===== config.mk =====
export PLATFORM = ihp-sg13g2
export DESIGN_NAME = regbank_arbiter_flat
export DESIGN_NICKNAME = d
export VERILOG_FILES = /design/src/rtl/regbank_pkg.sv /design/src/rtl/regbank_arbiter_if.sv /design/src/rtl/regbank_addr_map.sv /design/src/rtl/regbank_arbiter.sv /design/src/flat_wrapper.sv
export SDC_FILE = /design/constraint.sdc
export NUM_CORES = 1
export LEC_CHECK = 0
export BUFFER_PORTS_ARGS = -buffer_cell sg13g2_buf_2
export CAP_MARGIN = 20
export CORE_ASPECT_RATIO = 1.2
export CORE_MARGIN = 25
export CORE_UTILIZATION = 50
export CTS_CLUSTER_DIAMETER = 40
export CTS_CLUSTER_SIZE = 8
export DETAILED_ROUTE_END_ITERATION = 8
export GPL_ROUTABILITY_DRIVEN = 0
export HOLD_SLACK_MARGIN = 0.02
export PLACE_DENSITY = 0.93
export SYNTH_ARGS = -nofsm -noshare
export SYNTH_HDL_FRONTEND = slang
export SYNTH_SLANG_ARGS = --single-unit

===== constraint.sdc =====
create_clock -name clk -period 3.6 [get_ports clk]
set_clock_uncertainty 0.05 [all_clocks]
set_input_delay 0.18 -clock clk [delete_from_list [all_inputs] [get_ports clk]]
set_output_delay 0.18 -clock clk [all_outputs]
set_load 0.02 [all_outputs]

===== src/rtl/regbank_pkg.sv =====
// Shared constants for the banked register-bank arbiter: ARM mode encodings,
// architectural register numbers, physical bank indices and FSM states.
package regbank_pkg;

  localparam logic [4:0] MODE_USR = 5'b10000;
  localparam logic [4:0] MODE_FIQ = 5'b10001;
  localparam logic [4:0] MODE_IRQ = 5'b10010;
  localparam logic [4:0] MODE_SVC = 5'b10011;
  localparam logic [4:0] MODE_ABT = 5'b10111;
  localparam logic [4:0] MODE_UND = 5'b11011;
  localparam logic [4:0] MODE_SYS = 5'b11111;

  localparam logic [4:0] ADDR_R13  = 5'd13;
  localparam logic [4:0] ADDR_R14  = 5'd14;
  localparam logic [4:0] ADDR_R15  = 5'd15;
  localparam logic [4:0] ADDR_CPSR = 5'd16;
  localparam logic [4:0] ADDR_SPSR = 5'd17;

  localparam logic [5:0] IDX_R8_FIQ   = 6'd16;
  localparam logic [5:0] IDX_R13_USR  = 6'd13;
  localparam logic [5:0] IDX_R13_FIQ  = 6'd21;
  localparam logic [5:0] IDX_R13_SVC  = 6'd23;
  localparam logic [5:0] IDX_R13_ABT  = 6'd25;
  localparam logic [5:0] IDX_R13_IRQ  = 6'd27;
  localparam logic [5:0] IDX_R13_UND  = 6'd29;
  localparam logic [5:0] IDX_CPSR     = 6'd31;
  localparam logic [5:0] IDX_SPSR_FIQ = 6'd32;
  localparam logic [5:0] IDX_SPSR_SVC = 6'd33;
  localparam logic [5:0] IDX_SPSR_ABT = 6'd34;
  localparam logic [5:0] IDX_SPSR_IRQ = 6'd35;
  localparam logic [5:0] IDX_SPSR_UND = 6'd36;

  typedef enum logic [1:0] {
    IDLE  = 2'd0,
    ISSUE = 2'd1,
    RESP  = 2'd2
  } state_e;

endpackage


===== src/rtl/regbank_arbiter_if.sv =====
// Requester handshake, tagged response and register-bank port bundle.
// slave = arbiter side, master = requesters plus bank side.
interface regbank_arbiter_if #(
  parameter int NREQ = 3,
  parameter int DW   = 32
);
  localparam int IDW = $clog2(NREQ);

  logic [NREQ-1:0]    req_valid;
  logic [NREQ-1:0]    req_ready;
  logic [NREQ-1:0]    req_we;
  logic [NREQ-1:0]    req_lock;
  logic [NREQ*5-1:0]  req_addr;
  logic [NREQ*5-1:0]  req_mode;
  logic [NREQ*DW-1:0] req_wdata;

  logic               resp_valid;
  logic [IDW-1:0]     resp_id;
  logic               resp_err;
  logic [DW-1:0]      resp_rdata;

  logic               bank_en;
  logic               bank_we;
  logic [5:0]         bank_addr;
  logic [DW-1:0]      bank_wdata;
  logic [DW-1:0]      bank_rdata;

  modport slave (
    input  req_valid, req_we, req_lock, req_addr, req_mode, req_wdata, bank_rdata,
    output req_ready, resp_valid, resp_id, resp_err, resp_rdata,
           bank_en, bank_we, bank_addr, bank_wdata
  );

  modport master (
    output req_valid, req_we, req_lock, req_addr, req_mode, req_wdata, bank_rdata,
    input  req_ready, resp_valid, resp_id, resp_err, resp_rdata,
           bank_en, bank_we, bank_addr, bank_wdata
  );

endinterface


===== src/rtl/regbank_addr_map.sv =====
// Architectural register number + ARM mode -> physical bank index (0-36).
// Illegal address or mode yields err=1 and idx=0.
module regbank_addr_map
  import regbank_pkg::*;
(
  input  logic [4:0] addr,
  input  logic [4:0] mode,
  output logic [5:0] idx,
  output logic       err
);

  logic       mode_ok;
  logic       is_fiq;
  logic       spsr_ok;
  logic [5:0] r13_base;
  logic [5:0] spsr_idx;

  // Decode the mode into its banked R13 base and SPSR slot
  always_comb begin
    mode_ok  = 1'b1;
    is_fiq   = 1'b0;
    spsr_ok  = 1'b1;
    r13_base = IDX_R13_USR;
    spsr_idx = '0;
    case (mode)
      MODE_FIQ: begin is_fiq = 1'b1; r13_base = IDX_R13_FIQ; spsr_idx = IDX_SPSR_FIQ; end
      MODE_SVC: begin r13_base = IDX_R13_SVC; spsr_idx = IDX_SPSR_SVC; end
      MODE_ABT: begin r13_base = IDX_R13_ABT; spsr_idx = IDX_SPSR_ABT; end
      MODE_IRQ: begin r13_base = IDX_R13_IRQ; spsr_idx = IDX_SPSR_IRQ; end
      MODE_UND: begin r13_base = IDX_R13_UND; spsr_idx = IDX_SPSR_UND; end
      MODE_USR, MODE_SYS: spsr_ok = 1'b0;
      default: begin mode_ok = 1'b0; spsr_ok = 1'b0; end
    endcase
  end

  // Map the register number using the decoded mode
  always_comb begin
    idx = '0;
    err = 1'b0;
    if (addr <= 5'd7 || addr == ADDR_R15) begin
      idx = {1'b0, addr};
    end else if (addr <= 5'd12) begin
      idx = is_fiq ? ({1'b0, addr} + (IDX_R8_FIQ - 6'd8)) : {1'b0, addr};
    end else if (addr == ADDR_R13 || addr == ADDR_R14) begin
      idx = r13_base + {5'd0, addr == ADDR_R14};
    end else if (addr == ADDR_CPSR) begin
      idx = IDX_CPSR;
    end else if (addr == ADDR_SPSR) begin
      idx = spsr_idx;
      err = !spsr_ok;
    end else begin
      err = 1'b1;
    end
    if (!mode_ok) err = 1'b1;
    if (err) idx = '0;
  end

endmodule


===== src/rtl/regbank_arbiter.sv =====
// Round-robin arbiter sharing the single-ported banked register bank between
// NREQ requesters. One transaction at a time: IDLE (grant) -> ISSUE -> RESP.
// Optional grant locking is built when REGBANK_ARBITER_LOCK_EN is defined.
module regbank_arbiter
  import regbank_pkg::*;
#(
  parameter int NREQ = 3,
  parameter int DW   = 32
)(
  input  logic              clk,
  input  logic              rst_n,
  regbank_arbiter_if.slave  bus,
  output logic              busy
);

  localparam int IDW = $clog2(NREQ);

  state_e          state_q, state_d;
  logic [IDW-1:0]  rr_q, rr_d;
  logic [IDW-1:0]  id_q, id_d;
  logic            we_q, we_d;
  logic            err_q, err_d;
  logic [5:0]      idx_q, idx_d;
  logic [DW-1:0]   wdata_q, wdata_d;

  logic            has_win;
  int unsigned     win_sel;
  logic [IDW-1:0]  win;
  logic [NREQ-1:0] ready;
  logic [4:0]      win_addr, win_mode;
  logic [5:0]      map_idx;
  logic            map_err;

`ifdef REGBANK_ARBITER_LOCK_EN
  logic            lock_q, lock_d;
  logic [IDW-1:0]  owner_q, owner_d;
  logic            lk_q, lk_d;
`else
  logic            unused_lock;
  assign unused_lock = ^bus.req_lock;
`endif

  // Pick the first valid requester after the rr pointer; a lock owner overrides
  always_comb begin
    has_win = 1'b0;
    win_sel = 0;
    for (int unsigned i = 1; i <= NREQ; i++) begin
      if (!has_win && bus.req_valid[(32'(rr_q) + i) % NREQ]) begin
        has_win = 1'b1;
        win_sel = (32'(rr_q) + i) % NREQ;
      end
    end
`ifdef REGBANK_ARBITER_LOCK_EN
    if (lock_q) begin
      has_win = bus.req_valid[owner_q];
      win_sel = 32'(owner_q);
    end
`endif
    win      = IDW'(win_sel);
    win_addr = bus.req_addr[win_sel*5 +: 5];
    win_mode = bus.req_mode[win_sel*5 +: 5];
  end

  regbank_addr_map u_map (
    .addr (win_addr),
    .mode (win_mode),
    .idx  (map_idx),
    .err  (map_err)
  );

  // FSM next state, grant and transaction capture
  always_comb begin
    state_d = state_q;
    rr_d    = rr_q;
    id_d    = id_q;
    we_d    = we_q;
    err_d   = err_q;
    idx_d   = idx_q;
    wdata_d = wdata_q;
    ready   = '0;
`ifdef REGBANK_ARBITER_LOCK_EN
    lock_d  = lock_q;
    owner_d = owner_q;
    lk_d    = lk_q;
`endif
    case (state_q)
      IDLE: begin
        if (has_win) begin
          ready[win_sel] = 1'b1;
          state_d = ISSUE;
          id_d    = win;
          we_d    = bus.req_we[win_sel];
          err_d   = map_err;
          idx_d   = map_idx;
          wdata_d = bus.req_wdata[win_sel*DW +: DW];
          rr_d    = win;
`ifdef REGBANK_ARBITER_LOCK_EN
          if (lock_q) rr_d = rr_q;
          lk_d = bus.req_lock[win_sel];
          if (bus.req_lock[win_sel]) begin
            lock_d  = 1'b1;
            owner_d = win;
          end
`endif
        end
      end
      ISSUE: state_d = RESP;
      RESP: begin
        state_d = IDLE;
`ifdef REGBANK_ARBITER_LOCK_EN
        // While locked every transaction is the owner's, so lk_q=0 means release
        if (lock_q && !lk_q) lock_d = 1'b0;
`endif
      end
      default: state_d = IDLE;
    endcase
  end

  // State and transaction registers
  always_ff @(posedge clk or negedge rst_n) begin
    if (!rst_n) begin
      state_q <= IDLE;
      rr_q    <= IDW'(NREQ - 1);
      id_q    <= '0;
      we_q    <= 1'b0;
      err_q   <= 1'b0;
      idx_q   <= '0;
      wdata_q <= '0;
`ifdef REGBANK_ARBITER_LOCK_EN
      lock_q  <= 1'b0;
      owner_q <= '0;
      lk_q    <= 1'b0;
`endif
    end else begin
      state_q <= state_d;
      rr_q    <= rr_d;
      id_q    <= id_d;
      we_q    <= we_d;
      err_q   <= err_d;
      idx_q   <= idx_d;
      wdata_q <= wdata_d;
`ifdef REGBANK_ARBITER_LOCK_EN
      lock_q  <= lock_d;
      owner_q <= owner_d;
      lk_q    <= lk_d;
`endif
    end
  end

  // Outputs decoded from registered state, so reset clears them immediately
  assign bus.req_ready  = ready;
  assign bus.bank_en    = (state_q == ISSUE) && !err_q;
  assign bus.bank_we    = (state_q == ISSUE) && we_q && !err_q;
  assign bus.bank_addr  = (state_q == ISSUE) ? idx_q : '0;
  assign bus.bank_wdata = (state_q == ISSUE) ? wdata_q : '0;
  assign bus.resp_valid = (state_q == RESP);
  assign bus.resp_id    = (state_q == RESP) ? id_q : '0;
  assign bus.resp_err   = (state_q == RESP) && err_q;
  assign bus.resp_rdata = ((state_q == RESP) && !we_q && !err_q) ? bus.bank_rdata : '0;
  assign busy           = (state_q != IDLE);

endmodule


===== src/flat_wrapper.sv =====
// flat-port wrapper written by rule: the top's interface ports become plain ports
module regbank_arbiter_flat import regbank_pkg::*;
#(
  parameter int NREQ = 3,
  parameter int DW   = 32
)
  (clk, rst_n, busy, bus_req_valid, bus_req_we, bus_req_lock, bus_req_addr, bus_req_mode, bus_req_wdata, bus_bank_rdata, bus_req_ready, bus_resp_valid, bus_resp_id, bus_resp_err, bus_resp_rdata, bus_bank_en, bus_bank_we, bus_bank_addr, bus_bank_wdata);
  regbank_arbiter_if #(.NREQ(NREQ), .DW(DW)) bus_i ();
  input  logic clk;
  input  logic rst_n;
  output logic busy;
  input wire logic [$bits(bus_i.req_valid)-1:0] bus_req_valid;
  input wire logic [$bits(bus_i.req_we)-1:0] bus_req_we;
  input wire logic [$bits(bus_i.req_lock)-1:0] bus_req_lock;
  input wire logic [$bits(bus_i.req_addr)-1:0] bus_req_addr;
  input wire logic [$bits(bus_i.req_mode)-1:0] bus_req_mode;
  input wire logic [$bits(bus_i.req_wdata)-1:0] bus_req_wdata;
  input wire logic [$bits(bus_i.bank_rdata)-1:0] bus_bank_rdata;
  output wire logic [$bits(bus_i.req_ready)-1:0] bus_req_ready;
  output wire logic [$bits(bus_i.resp_valid)-1:0] bus_resp_valid;
  output wire logic [$bits(bus_i.resp_id)-1:0] bus_resp_id;
  output wire logic [$bits(bus_i.resp_err)-1:0] bus_resp_err;
  output wire logic [$bits(bus_i.resp_rdata)-1:0] bus_resp_rdata;
  output wire logic [$bits(bus_i.bank_en)-1:0] bus_bank_en;
  output wire logic [$bits(bus_i.bank_we)-1:0] bus_bank_we;
  output wire logic [$bits(bus_i.bank_addr)-1:0] bus_bank_addr;
  output wire logic [$bits(bus_i.bank_wdata)-1:0] bus_bank_wdata;
  assign bus_i.req_valid = bus_req_valid;
  assign bus_i.req_we = bus_req_we;
  assign bus_i.req_lock = bus_req_lock;
  assign bus_i.req_addr = bus_req_addr;
  assign bus_i.req_mode = bus_req_mode;
  assign bus_i.req_wdata = bus_req_wdata;
  assign bus_i.bank_rdata = bus_bank_rdata;
  assign bus_req_ready = bus_i.req_ready;
  assign bus_resp_valid = bus_i.resp_valid;
  assign bus_resp_id = bus_i.resp_id;
  assign bus_resp_err = bus_i.resp_err;
  assign bus_resp_rdata = bus_i.resp_rdata;
  assign bus_bank_en = bus_i.bank_en;
  assign bus_bank_we = bus_i.bank_we;
  assign bus_bank_addr = bus_i.bank_addr;
  assign bus_bank_wdata = bus_i.bank_wdata;
  regbank_arbiter #(.NREQ(NREQ), .DW(DW)) u_core (.clk(clk), .rst_n(rst_n), .bus(bus_i), .busy(busy));
endmodule

==> results of run 1 <==
[layout by cell type (no fill, tap or decap), types with 3 or more instances in the layout]
cell type / synthesis / layout
nor3_1: 16 / 16
buf_4: 5 / 9
dfrbpq_1: 45 / 45
o21ai_1: 51 / 51
a221oi_1: 4 / 4
or2_1: 5 / 5
buf_2: 8 / 245
and2_1: 78 / 78
a21o_1: 13 / 13
nand2b_1: 3 / 3
buf_1: 32 / 54
nor4_1: 3 / 3
nor2_1: 11 / 11
a21oi_1: 82 / 82
a21oi_2: 5 / 5
nand3_1: 6 / 6
nand4_1: 3 / 3
inv_1: 18 / 21
a22oi_1: 6 / 6
nor2b_1: 12 / 12
nand2_1: 110 / 110
[path summary, 6_finish.rpt]
path                                                     from  cells past startpoint                              to  slack, ps
worst max-delay path               u_core.id_q[0]$_DFFE_PN0P_                      8                bus_req_ready[1]       1260
min in group clk                            bus_req_wdata[94]                      3  u_core.wdata_q[30]$_DFFE_PN0P_        110
worst min register to register  u_core.wdata_q[0]$_DFFE_PN0P_                      2   u_core.wdata_q[0]$_DFFE_PN0P_        240
max in group asynchronous                               rst_n                      4  u_core.wdata_q[18]$_DFFE_PN0P_       2620
worst max register to register     u_core.id_q[0]$_DFFE_PN0P_                      9        u_core.err_q$_DFFE_PN0P_       1400
worst min-delay path                                    rst_n                      1      u_core.id_q[0]$_DFFE_PN0P_        100
[kinds of logic (layout without fill, tap and decap cells)]
group	count (synthesis)	count (layout)	synth area share
AOI/OAI and AO/OA	161	161	0.240
xor gates and xnor gates	2	2	0.00445
buffers and inverters	66	329	0.0904
DFF	45	45	0.338
muxes	1	1	0.00278
and+or+nand+nor	252	252	0.324
[power groups by stage]
stage / clock (mW) / combinational [mW] / sequential [mW]
after floorplan: 0 / 0.817 / 1.04
after global routing: 0.226 / 1.29 / 1.07
after global placement: 0 / 1.11 / 1.05
final: 0.201 / 1.17 / 1.05
after CTS: 0.204 / 1.17 / 1.05
after detailed placement: 0 / 1.16 / 1.06
[per-layer routing]
layer   track usage  vias to the layer above
Metal1            -                     2313
Metal3        0.143                      179
Metal5            0                        -
Metal2        0.306                     2132
Metal4      0.00401                        0
[critical path, cell delays in order, from the launching register on]
cell and delay, ps:
dfrbpq_1 230, and2_1 100, a221oi_1 450, inv_1 340, buf_1 190, buf_1 160
buf_1 170, nor2_1 110, buf_2 130
[sequential cells by signal (all words and copies together), names as in the netlist]
signal / count
u_core.wdata_q: 32
u_core.idx_q: 6
u_core.id_q: 2
u_core.state_q: 2
u_core.err_q: 1
u_core.rr_q: 1
u_core.we_q: 1
[final cells by class]
class,instances,area share
clock buffers,9,0.0149
clock inverters,3,0.00186
repair buffers,299,0.297
inverters,18,0.0111
flip-flops and latches,45,0.251
multi-input cells,416,0.424
[metrics by stage]
stage	util	std cells	power [mW]	hold slack [ps]	area, µm²
detailed placement	0.689	778	2.22	226	8650
global route	0.701	790	2.59	78.9	8790
floorplan	-	527	1.85	212	6520
finish	0.701	790	2.42	103	8790
CTS	0.701	790	2.42	94.4	8790
global placement	0.689	778	2.16	222	8650
[cells in the mapped netlist (4+ instances only)]
cell	number
nor2b_1	12
nor2_1	11
buf_4	5
nand3_1	6
a22oi_1	6
a21o_1	13
buf_2	8
or2_1	5
and2_1	78
buf_1	32
o21ai_1	51
nor3_1	16
a221oi_1	4
inv_1	18
a21oi_1	82
nand2_1	110
dfrbpq_1	45
a21oi_2	5
==> reports/metrics.cfg, run 1 <==
[floorplanning]
die_y_um = 175
fp.dieArea_um2 = 27000
start_util = 0.520
die_w_um = 154
tap_cells = 0
pin_count = 249
coreArea_um2 = 12500
rows = 32

[finish]
fill_cells = 670
drive_above_1_share = 0.333
regArea_um2 = 2200
multi_input_area_um2 = 3730
fin_nets = 958
antenna_cells = 0
syn_to_final_growth_pct = 34.8

[cts]
h-tree-depth = 3
cts.sink_count = 45
clock_path_buffers = 2
cts_root_buf = buf_4
cts_made_buffers = 9
cts_setup_buffers = 0
clk_pin_slew_worst_paths_ps = 50
cts_tree = built
clkLatencyLatePin_ps = 230
ctsHoldBuffers = 0
cts-resized-gates = 0

[critical_path]
cp_max_fo = 8
start_kind = flop
crit_path_end_kind = output port
required_ps = 3370
critical_path_class = reg2out
worstPathArrival_ps = 2110

[route]
routed-wl-metal4_um = 1130
wire_per_inst_um = 28.5
wl_metal2_um = 13000
final_antenna_net_count = 0
dr.pass1.iters = 4
drt_wl_total_um = 22500
drt_iter0_markers = 386
dr_wl_metal3_um = 8440
highest-signal-layer = Metal4
vias_per_cell = 5.85
vias = 4624
drc = 0

[global_routing]
groute.usage.overall = 0.109
grt_pass1_wl_um = 32600
grt_pass1_vias = 4440
antenna_found_initial = 0
grt_max_degree = 9
grt_overflow = 0

[timing]
period_minus_slack_ps = 2340
slew_headroom = 0.793
rsz0062_at_grt = no
fin_ws_ps = 1260
tightest_slew_ps = 520
fmax_ghz = 0.426
finalHoldViolCount = 0
setup_viol = 0
min_period_over_period = 0.651
drv_slew = 0
tns_ps = 0
drv_fanout = 0

[pwr]
combPwrFrac = 0.482
powerDensity_nw_per_um2 = 275
irDropWorstVdd_mv = 6.12
power_frac_seq = 0.435
p_sw_frac = 0.375
cellLeakagePower_nw = 284
p_int_mw = 1.51
power.share.clock = 0.083
p_switching_mw = 0.908

[logic_synthesis]
synthTopCellsByArea = dfrbpq_1 (34%), nand2_1 (12%), a21oi_1 (11%)
synthFlopType = dfrbpq_1
synthDominantCellAreaShare = 0.338
synth_cells = 527
avgSynthCellArea_um2 = 12.4
syn_nets = 696
yosys.area.top_type = dfrbpq_1
yosysWarnings = 1
ys_types = 30
yosysSeqAreaShare = 0.338
syn_area_um2 = 6520
synth_seq_cells = 45

[worst_hold_path]
min-delay-path-class = in2async

[place]
dpl.hpwl_um = 19900
pre_cts_slack_ps = 1370
numPortBuffers = 245

[flow_run]
drv_cap = 0

[outcome]
status = complete, no violations

Power figures use the tool's default switching activity.
==> run 2, diff against run 1 <==
ABC_AREA = 1   (was not set)
CORE_UTILIZATION = 47   (was 50)
PLACE_DENSITY = 0.87   (was 0.93)
clock period = 2.4 ns   (was 3.6 ns; I/O delays follow)
==> run 2 against run 1 <==
  * Global-route usage shrank 1.0 points
  * Flip-flop and latch count unchanged
  * Die area rose by 8.6%
  * Largest cell class unchanged
  * Largest power group unchanged
==> reports/metrics.cfg, run 2 <==
[outcome]
status = complete, no violations  ; unchanged

[logic_synthesis]
yosys.area.top_type = dfrbpq_1  ; unchanged
yosysSeqAreaShare = 0.320  ; was 0.338
synth_cells = 585  ; was 527
syn_area_um2 = 6890  ; was 6520 µm²
avgSynthCellArea_um2 = 11.8  ; was 12.4 µm²
synthFlopType = dfrbpq_1  ; unchanged
synthDominantCellAreaShare = 0.320  ; was 0.338
yosysWarnings = 1  ; unchanged
synth_common_cells = nand2b_1 (71), inv_1 (66), nor2_1 (62), nand3_1 (60), nand2_1 (58)  ; was nand2_1 (110), a21oi_1 (82), and2_1 (78), o21ai_1 (51), dfrbpq_1 (45)
ys_types = 28  ; was 30
synthTopCellsByArea = dfrbpq_1 (32%), nand2b_1 (9.3%), nand3_1 (7.9%)  ; was dfrbpq_1 (34%), nand2_1 (12%), a21oi_1 (11%)
syn_nets = 754  ; was 696
synth.most_common_cell = nand2b_1  ; was nand2_1
synth_seq_cells = 45  ; unchanged

[route]
vias = 4813  ; was 4624
drc = 0  ; unchanged
wire_per_inst_um = 25.8  ; was 28.5 µm
final_antenna_net_count = 0  ; unchanged
vias_per_cell = 5.49  ; was 5.85
dr.pass1.iters = 4  ; unchanged
drt_wl_total_um = 22600  ; was 22500 µm
drt_iter0_markers = 290  ; was 386

[timing]
drv_fanout = 0  ; unchanged
setup_viol = 0  ; unchanged
fin_ws_ps = 174  ; was 1260 ps
slew_headroom = 0.899  ; was 0.793
tns_ps = 0  ; unchanged
drv_slew = 0  ; unchanged
period_minus_slack_ps = 2230
min_period_over_period = 0.928
tightest_slew_ps = 253  ; was 520 ps
holdWs_ps = 62.3  ; was 103 ps
finalHoldViolCount = 0  ; unchanged
fmax_ghz = 0.449

[finish]
biggestRegsByFlops = u_core.wdata_q (32), u_core.idx_q (6)  ; unchanged
utilization = 0.669  ; was 0.701
antenna_cells = 0  ; unchanged
drive_above_1_share = 0.348  ; was 0.333
syn_to_final_growth_pct = 37.1  ; was 34.8%
layout.cells.non_filler = 877  ; was 790
regMostFlops = u_core.wdata_q  ; unchanged
largest_reg_flops = 32  ; unchanged
final_cell_mix = buf_2 (247), nand2b_1 (71), inv_1 (69), buf_1 (67)  ; was buf_2 (245), nand2_1 (110), a21oi_1 (82), and2_1 (78), buf_1 (54)
final_common_cell = buf_2  ; unchanged
fin_area_um2 = 9450  ; was 8790 µm²
fin_nets = 1045  ; was 958

[cts]
h-tree-depth = 3  ; unchanged
cts.sink_count = 45  ; unchanged
cts_root_buf = buf_4  ; unchanged
cts_tree = built  ; unchanged
clkLatencyLatePin_ps = 230  ; about the same
clock_path_buffers = 2  ; unchanged
cts_made_buffers = 9  ; unchanged
clk_pin_slew_worst_paths_ps = 40  ; was 50 ps

[pwr]
power_mw = 5.50  ; was 2.42 mW
cellLeakagePower_nw = 356  ; was 284 nW
irDropWorstVdd_mv = 16.6  ; was 6.12 mV
powerDensity_nw_per_um2 = 581  ; was 275 nW/µm²

[place]
numPortBuffers = 245  ; unchanged
place_area_um2 = 9170  ; was 8650 µm²
dp_cells = 851  ; was 778
pre_cts_slack_ps = 51.5  ; was 1370 ps
dpl.hpwl_um = 19800  ; was 19900 µm

[critical_path]
critical_path_class = reg2reg  ; was reg2out
reg2regPathDepth = 22  ; was 9
worstPathArrival_ps = 2290  ; was 2110 ps
crit_path_end_kind = flop  ; was output port
start_kind = flop  ; unchanged
cp_max_fo = 6  ; was 8
required_ps = 2460  ; was 3370 ps

[global_routing]
grt_pass1_vias = 4478  ; was 4440
antenna_found_initial = 0  ; unchanged
grt_overflow = 0  ; unchanged
grt_max_degree = 9  ; unchanged
grt_pass1_wl_um = 32100  ; was 32600 µm
groute.usage.overall = 0.0984  ; was 0.109

[floorplanning]
coreArea_um2 = 14100  ; was 12500 µm²
start_util = 0.488  ; was 0.520
die_y_um = 183  ; was 175 µm
pin_count = 249  ; unchanged
fp.dieArea_um2 = 29300  ; was 27000 µm²
rows = 34  ; was 32
die_w_um = 161  ; was 154 µm
tap_cells = 0  ; unchanged

[worst_hold_path]
holdPathStages = 3
min-delay-path-class = in2reg  ; was in2async

[flow_run]
drv_cap = 0  ; unchanged

==> run 2: final timing paths <==
kind	start	endpoint	slack [ps]
hold / removal	bus_req_we[2]	u_core.we_q$_DFFE_PN0P_	60
hold reg to reg	u_core.state_q[1]$_DFFE_PN0P_	u_core.state_q[1]$_DFFE_PN0P_	230
min in group asynchronous	rst_n	u_core.wdata_q[6]$_DFFE_PN0P_	370
setup reg to reg	u_core.id_q[0]$_DFFE_PN0P_	u_core.idx_q[4]$_DFFE_PN0P_	170
setup / recovery	u_core.id_q[0]$_DFFE_PN0P_	u_core.idx_q[4]$_DFFE_PN0P_	170
max in group asynchronous	rst_n	u_core.wdata_q[26]$_DFFE_PN0P_	1180
==> run 2: critical path: stages (launching register included) <==
cell and delay (ps):
dfrbpq_2 230, buf_1 120, nand3_1 120, nand2_1 70, nor2_2 70, nand2_1 50, nor2b_1 50, nor2b_2 100
nand2_2 110, buf_1 140, nand2_1 60, nand3_1 110, nand2b_2 80, nand2_1 60, nor3_1 150, inv_1 80
nand2_1 70, nor2_1 50, nor2b_2 70, nor2_1 50, nor2b_2 100, nand2_1 70, nand2_1 40
==> run 2: logic make-up (layout without fill, tap and decap cells) <==
group,count (synthesis),count (layout),share of synthesized area
XOR/XNOR,1,1,0.00211
buffers and inverters,107,399,0.112
AO/OA/AOI/OAI,88,88,0.126
AND/OR/NAND/NOR,343,343,0.438
multiplexers,1,1,0.00263
flip-flops,45,45,0.320
==> run 2: layout make-up <==
class | count | area (µm²)
fillers | 759 | 4680
inverters | 69 | 381
repair buffers | 318 | 2790
clock buffers | 9 | 131
flip-flops and latches | 45 | 2210
clock inverters | 3 | 16.3
multi-input cells | 433 | 3930
==> run 2: per-layer routing <==
metal   GRT usage  part of all wire  wire length, µm  vias up
Metal3      0.137              0.41             9230      180
Metal5          0                 0                0        -
Metal1          -                 -                -     2479
Metal4          0             0.036              825        0
Metal2      0.272              0.56            12600     2154
==> run 2: report_power, final <==
group	switching [mW]	internal, mW	total (mW)
clock	0.156	0.141	0.298
sequential	0.0711	1.54	1.61
combinational	2.24	1.35	3.58
==> run 2: timing repair <==
action	in CTS	in global routing
hold endpoints to repair	1	0
hold buffers	1	0
setup buffers	0	13
resized for setup	0	7
setup endpoints to repair	0	7
==> run 3, diff against run 2 <==
PLACE_DENSITY = 0.84   (was 0.87)
==> run 3 against run 2 <==
  * Maximum frequency rose by 0.14%
  * Flip-flop and latch count unchanged
  * Utilization increased by 0.40 points
  * Highest routed layer is now Metal5
  * Worst hold slack gained 5.4 ps
  * Critical endpoint unchanged
  * Cell area grew 0.60%
  * Cell count up 0.34%
  * Critical path type unchanged
  * Largest power group unchanged
==> reports/metrics.cfg, run 3 (synthesis results as in run 2) <==
[finish]
fill_cells = 776  ; was 759
final_common_cell = buf_2  ; unchanged
biggestRegsByFlops = u_core.wdata_q (32), u_core.idx_q (6)  ; unchanged
syn_to_final_growth_pct = 37.9  ; was 37.1%
fin_nets = 1048  ; was 1045
antenna_cells = 0  ; unchanged
largest_reg_flops = 32  ; unchanged
drive_above_1_share = 0.352  ; was 0.348
regMostFlops = u_core.wdata_q  ; unchanged
utilization = 0.673  ; was 0.669
final_cell_mix = buf_2 (248), nand2b_1 (71), inv_1 (68), buf_1 (68)  ; was buf_2 (247), nand2b_1 (71), inv_1 (69), buf_1 (67)
layout.cells.non_filler = 880  ; was 877

[cts]
ctsHoldBuffers = 0  ; was 1
cts.sink_count = 45  ; unchanged
clk_pin_slew_worst_paths_ps = 50  ; was 40 ps
h-tree-depth = 3  ; unchanged
cts_root_buf = buf_4  ; unchanged
clkLatencyLatePin_ps = 220  ; was 230 ps
cts_tree = built  ; unchanged
clock_path_buffers = 2  ; unchanged
cts_made_buffers = 9  ; unchanged

[worst_hold_path]
min-delay-path-class = in2reg  ; unchanged
hp-start = bus_req_wdata[73]  ; was bus_req_we[2]

[floorplanning]
start_util = 0.488  ; unchanged
fp.dieArea_um2 = 29300  ; unchanged
tap_cells = 0  ; unchanged
pin_count = 249  ; unchanged
rows = 34  ; unchanged
coreArea_um2 = 14100  ; unchanged
die_w_um = 161  ; unchanged
die_y_um = 183  ; unchanged

[route]
final_antenna_net_count = 0  ; unchanged
vias = 4830  ; was 4813
drt_wl_total_um = 23000  ; was 22600 µm
vias_per_cell = 5.49  ; about the same
drc = 0  ; unchanged
wire_per_inst_um = 26.2  ; was 25.8 µm
drt_iter0_markers = 377  ; was 290
dr.pass1.iters = 4  ; unchanged

[timing]
fmax_ghz = 0.450  ; was 0.449 GHz
min_period_over_period = 0.926  ; was 0.928
drv_slew = 0  ; unchanged
tightest_slew_ps = 225  ; was 253 ps
drv_fanout = 0  ; unchanged
slew_headroom = 0.910  ; was 0.899
setup_viol = 0  ; unchanged
holdWs_ps = 67.7  ; was 62.3 ps
tns_ps = 0  ; unchanged
period_minus_slack_ps = 2220  ; was 2230 ps
finalHoldViolCount = 0  ; unchanged

[critical_path]
critical_path_class = reg2reg  ; unchanged
start_kind = flop  ; unchanged
worstPathArrival_ps = 2280  ; was 2290 ps
cp_max_fo = 6  ; unchanged
r2r-start = u_core.id_q[0]$_DFFE_PN0P_  ; unchanged
crit_path_end_kind = flop  ; unchanged
cp-startpoint = u_core.id_q[0]$_DFFE_PN0P_  ; unchanged
required_ps = 2460  ; about the same

[pwr]
irDropWorstVdd_mv = 13.9  ; was 16.6 mV
cellLeakagePower_nw = 348  ; was 356 nW
power_mw = 5.59  ; was 5.50 mW
powerDensity_nw_per_um2 = 588  ; was 581 nW/µm²

[flow_run]
drv_cap = 0  ; unchanged

[place]
numPortBuffers = 245  ; unchanged
dp_cells = 849  ; was 851
dpl.hpwl_um = 20100  ; was 19800 µm

[global_routing]
grt_max_degree = 9  ; unchanged
grt_overflow = 0  ; unchanged
groute.usage.overall = 0.100  ; was 0.0984
grt_pass1_vias = 4649  ; was 4478
grt_pass1_wl_um = 33100  ; was 32100 µm
antenna_found_initial = 0  ; unchanged

[outcome]
status = complete, no violations  ; unchanged

## run 3: per-stage QoR
step                      cell area [µm²]  worst slack (ps)
after floorplan                      6890               539
after global placement               9160               209
after detailed placement             9160              28.2
after CTS                            9310              7.37
after global routing                 9510             -33.7
final                                9510               177
## run 3: per-layer routing
metal	routed length [µm]	track usage
Metal5	26	0
Metal4	848	0.000920
Metal3	9480	0.145
Metal2	12700	0.270
## run 3: final timing paths
path	end	slack, ps	cells past startpoint
max	u_core.idx_q[4]$_DFFE_PN0P_	180	19
min	u_core.wdata_q[9]$_DFFE_PN0P_	70	3
max in group asynchronous	u_core.wdata_q[30]$_DFFE_PN0P_	1650	3
min in group asynchronous	u_core.wdata_q[6]$_DFFE_PN0P_	100	1
max reg2reg	u_core.idx_q[4]$_DFFE_PN0P_	180	19
min reg2reg	u_core.state_q[1]$_DFFE_PN0P_	240	1
## run 3: final cells by class
cell class,count,area [µm²],share of cell area
timing repair buffer,321,2830,0.298
multi-input combinational,433,3930,0.414
clock inverter,3,16.3,0.00172
clock buffer,9,131,0.0137
sequential,45,2210,0.232
inverter,69,386,0.0406
## run 3: what timing repair did
action / in CTS / in global routing
setup buffers: 0 / 19
endpoints found under the setup margin: 0 / 7
resized for setup: 0 / 14
## run 3: power breakdown
| part | switching, mW | internal, mW |
|---|---|---|
| sequential | 0.0721 | 1.54 |
| clock | 0.154 | 0.141 |
| combinational | 2.27 | 1.41 |
| total | 2.50 | 3.09 |
## run 3: critical path, stage by stage (launching register included)
cell,delay (ps)
dfrbpq_2,220
xnor2_1,200
nor2_1,90
nor2_2,120
nand2_1,80
nor2b_1,90
nor2b_2,70
nand2_2,90
buf_1,110
nand2b_1,60
nand3_1,60
nand2_2,80
inv_1,80
nand3_1,160
nor2b_2,120
nor2b_2,150
nor2_1,50
nor2b_2,110
nand2_1,70
nand2_1,40
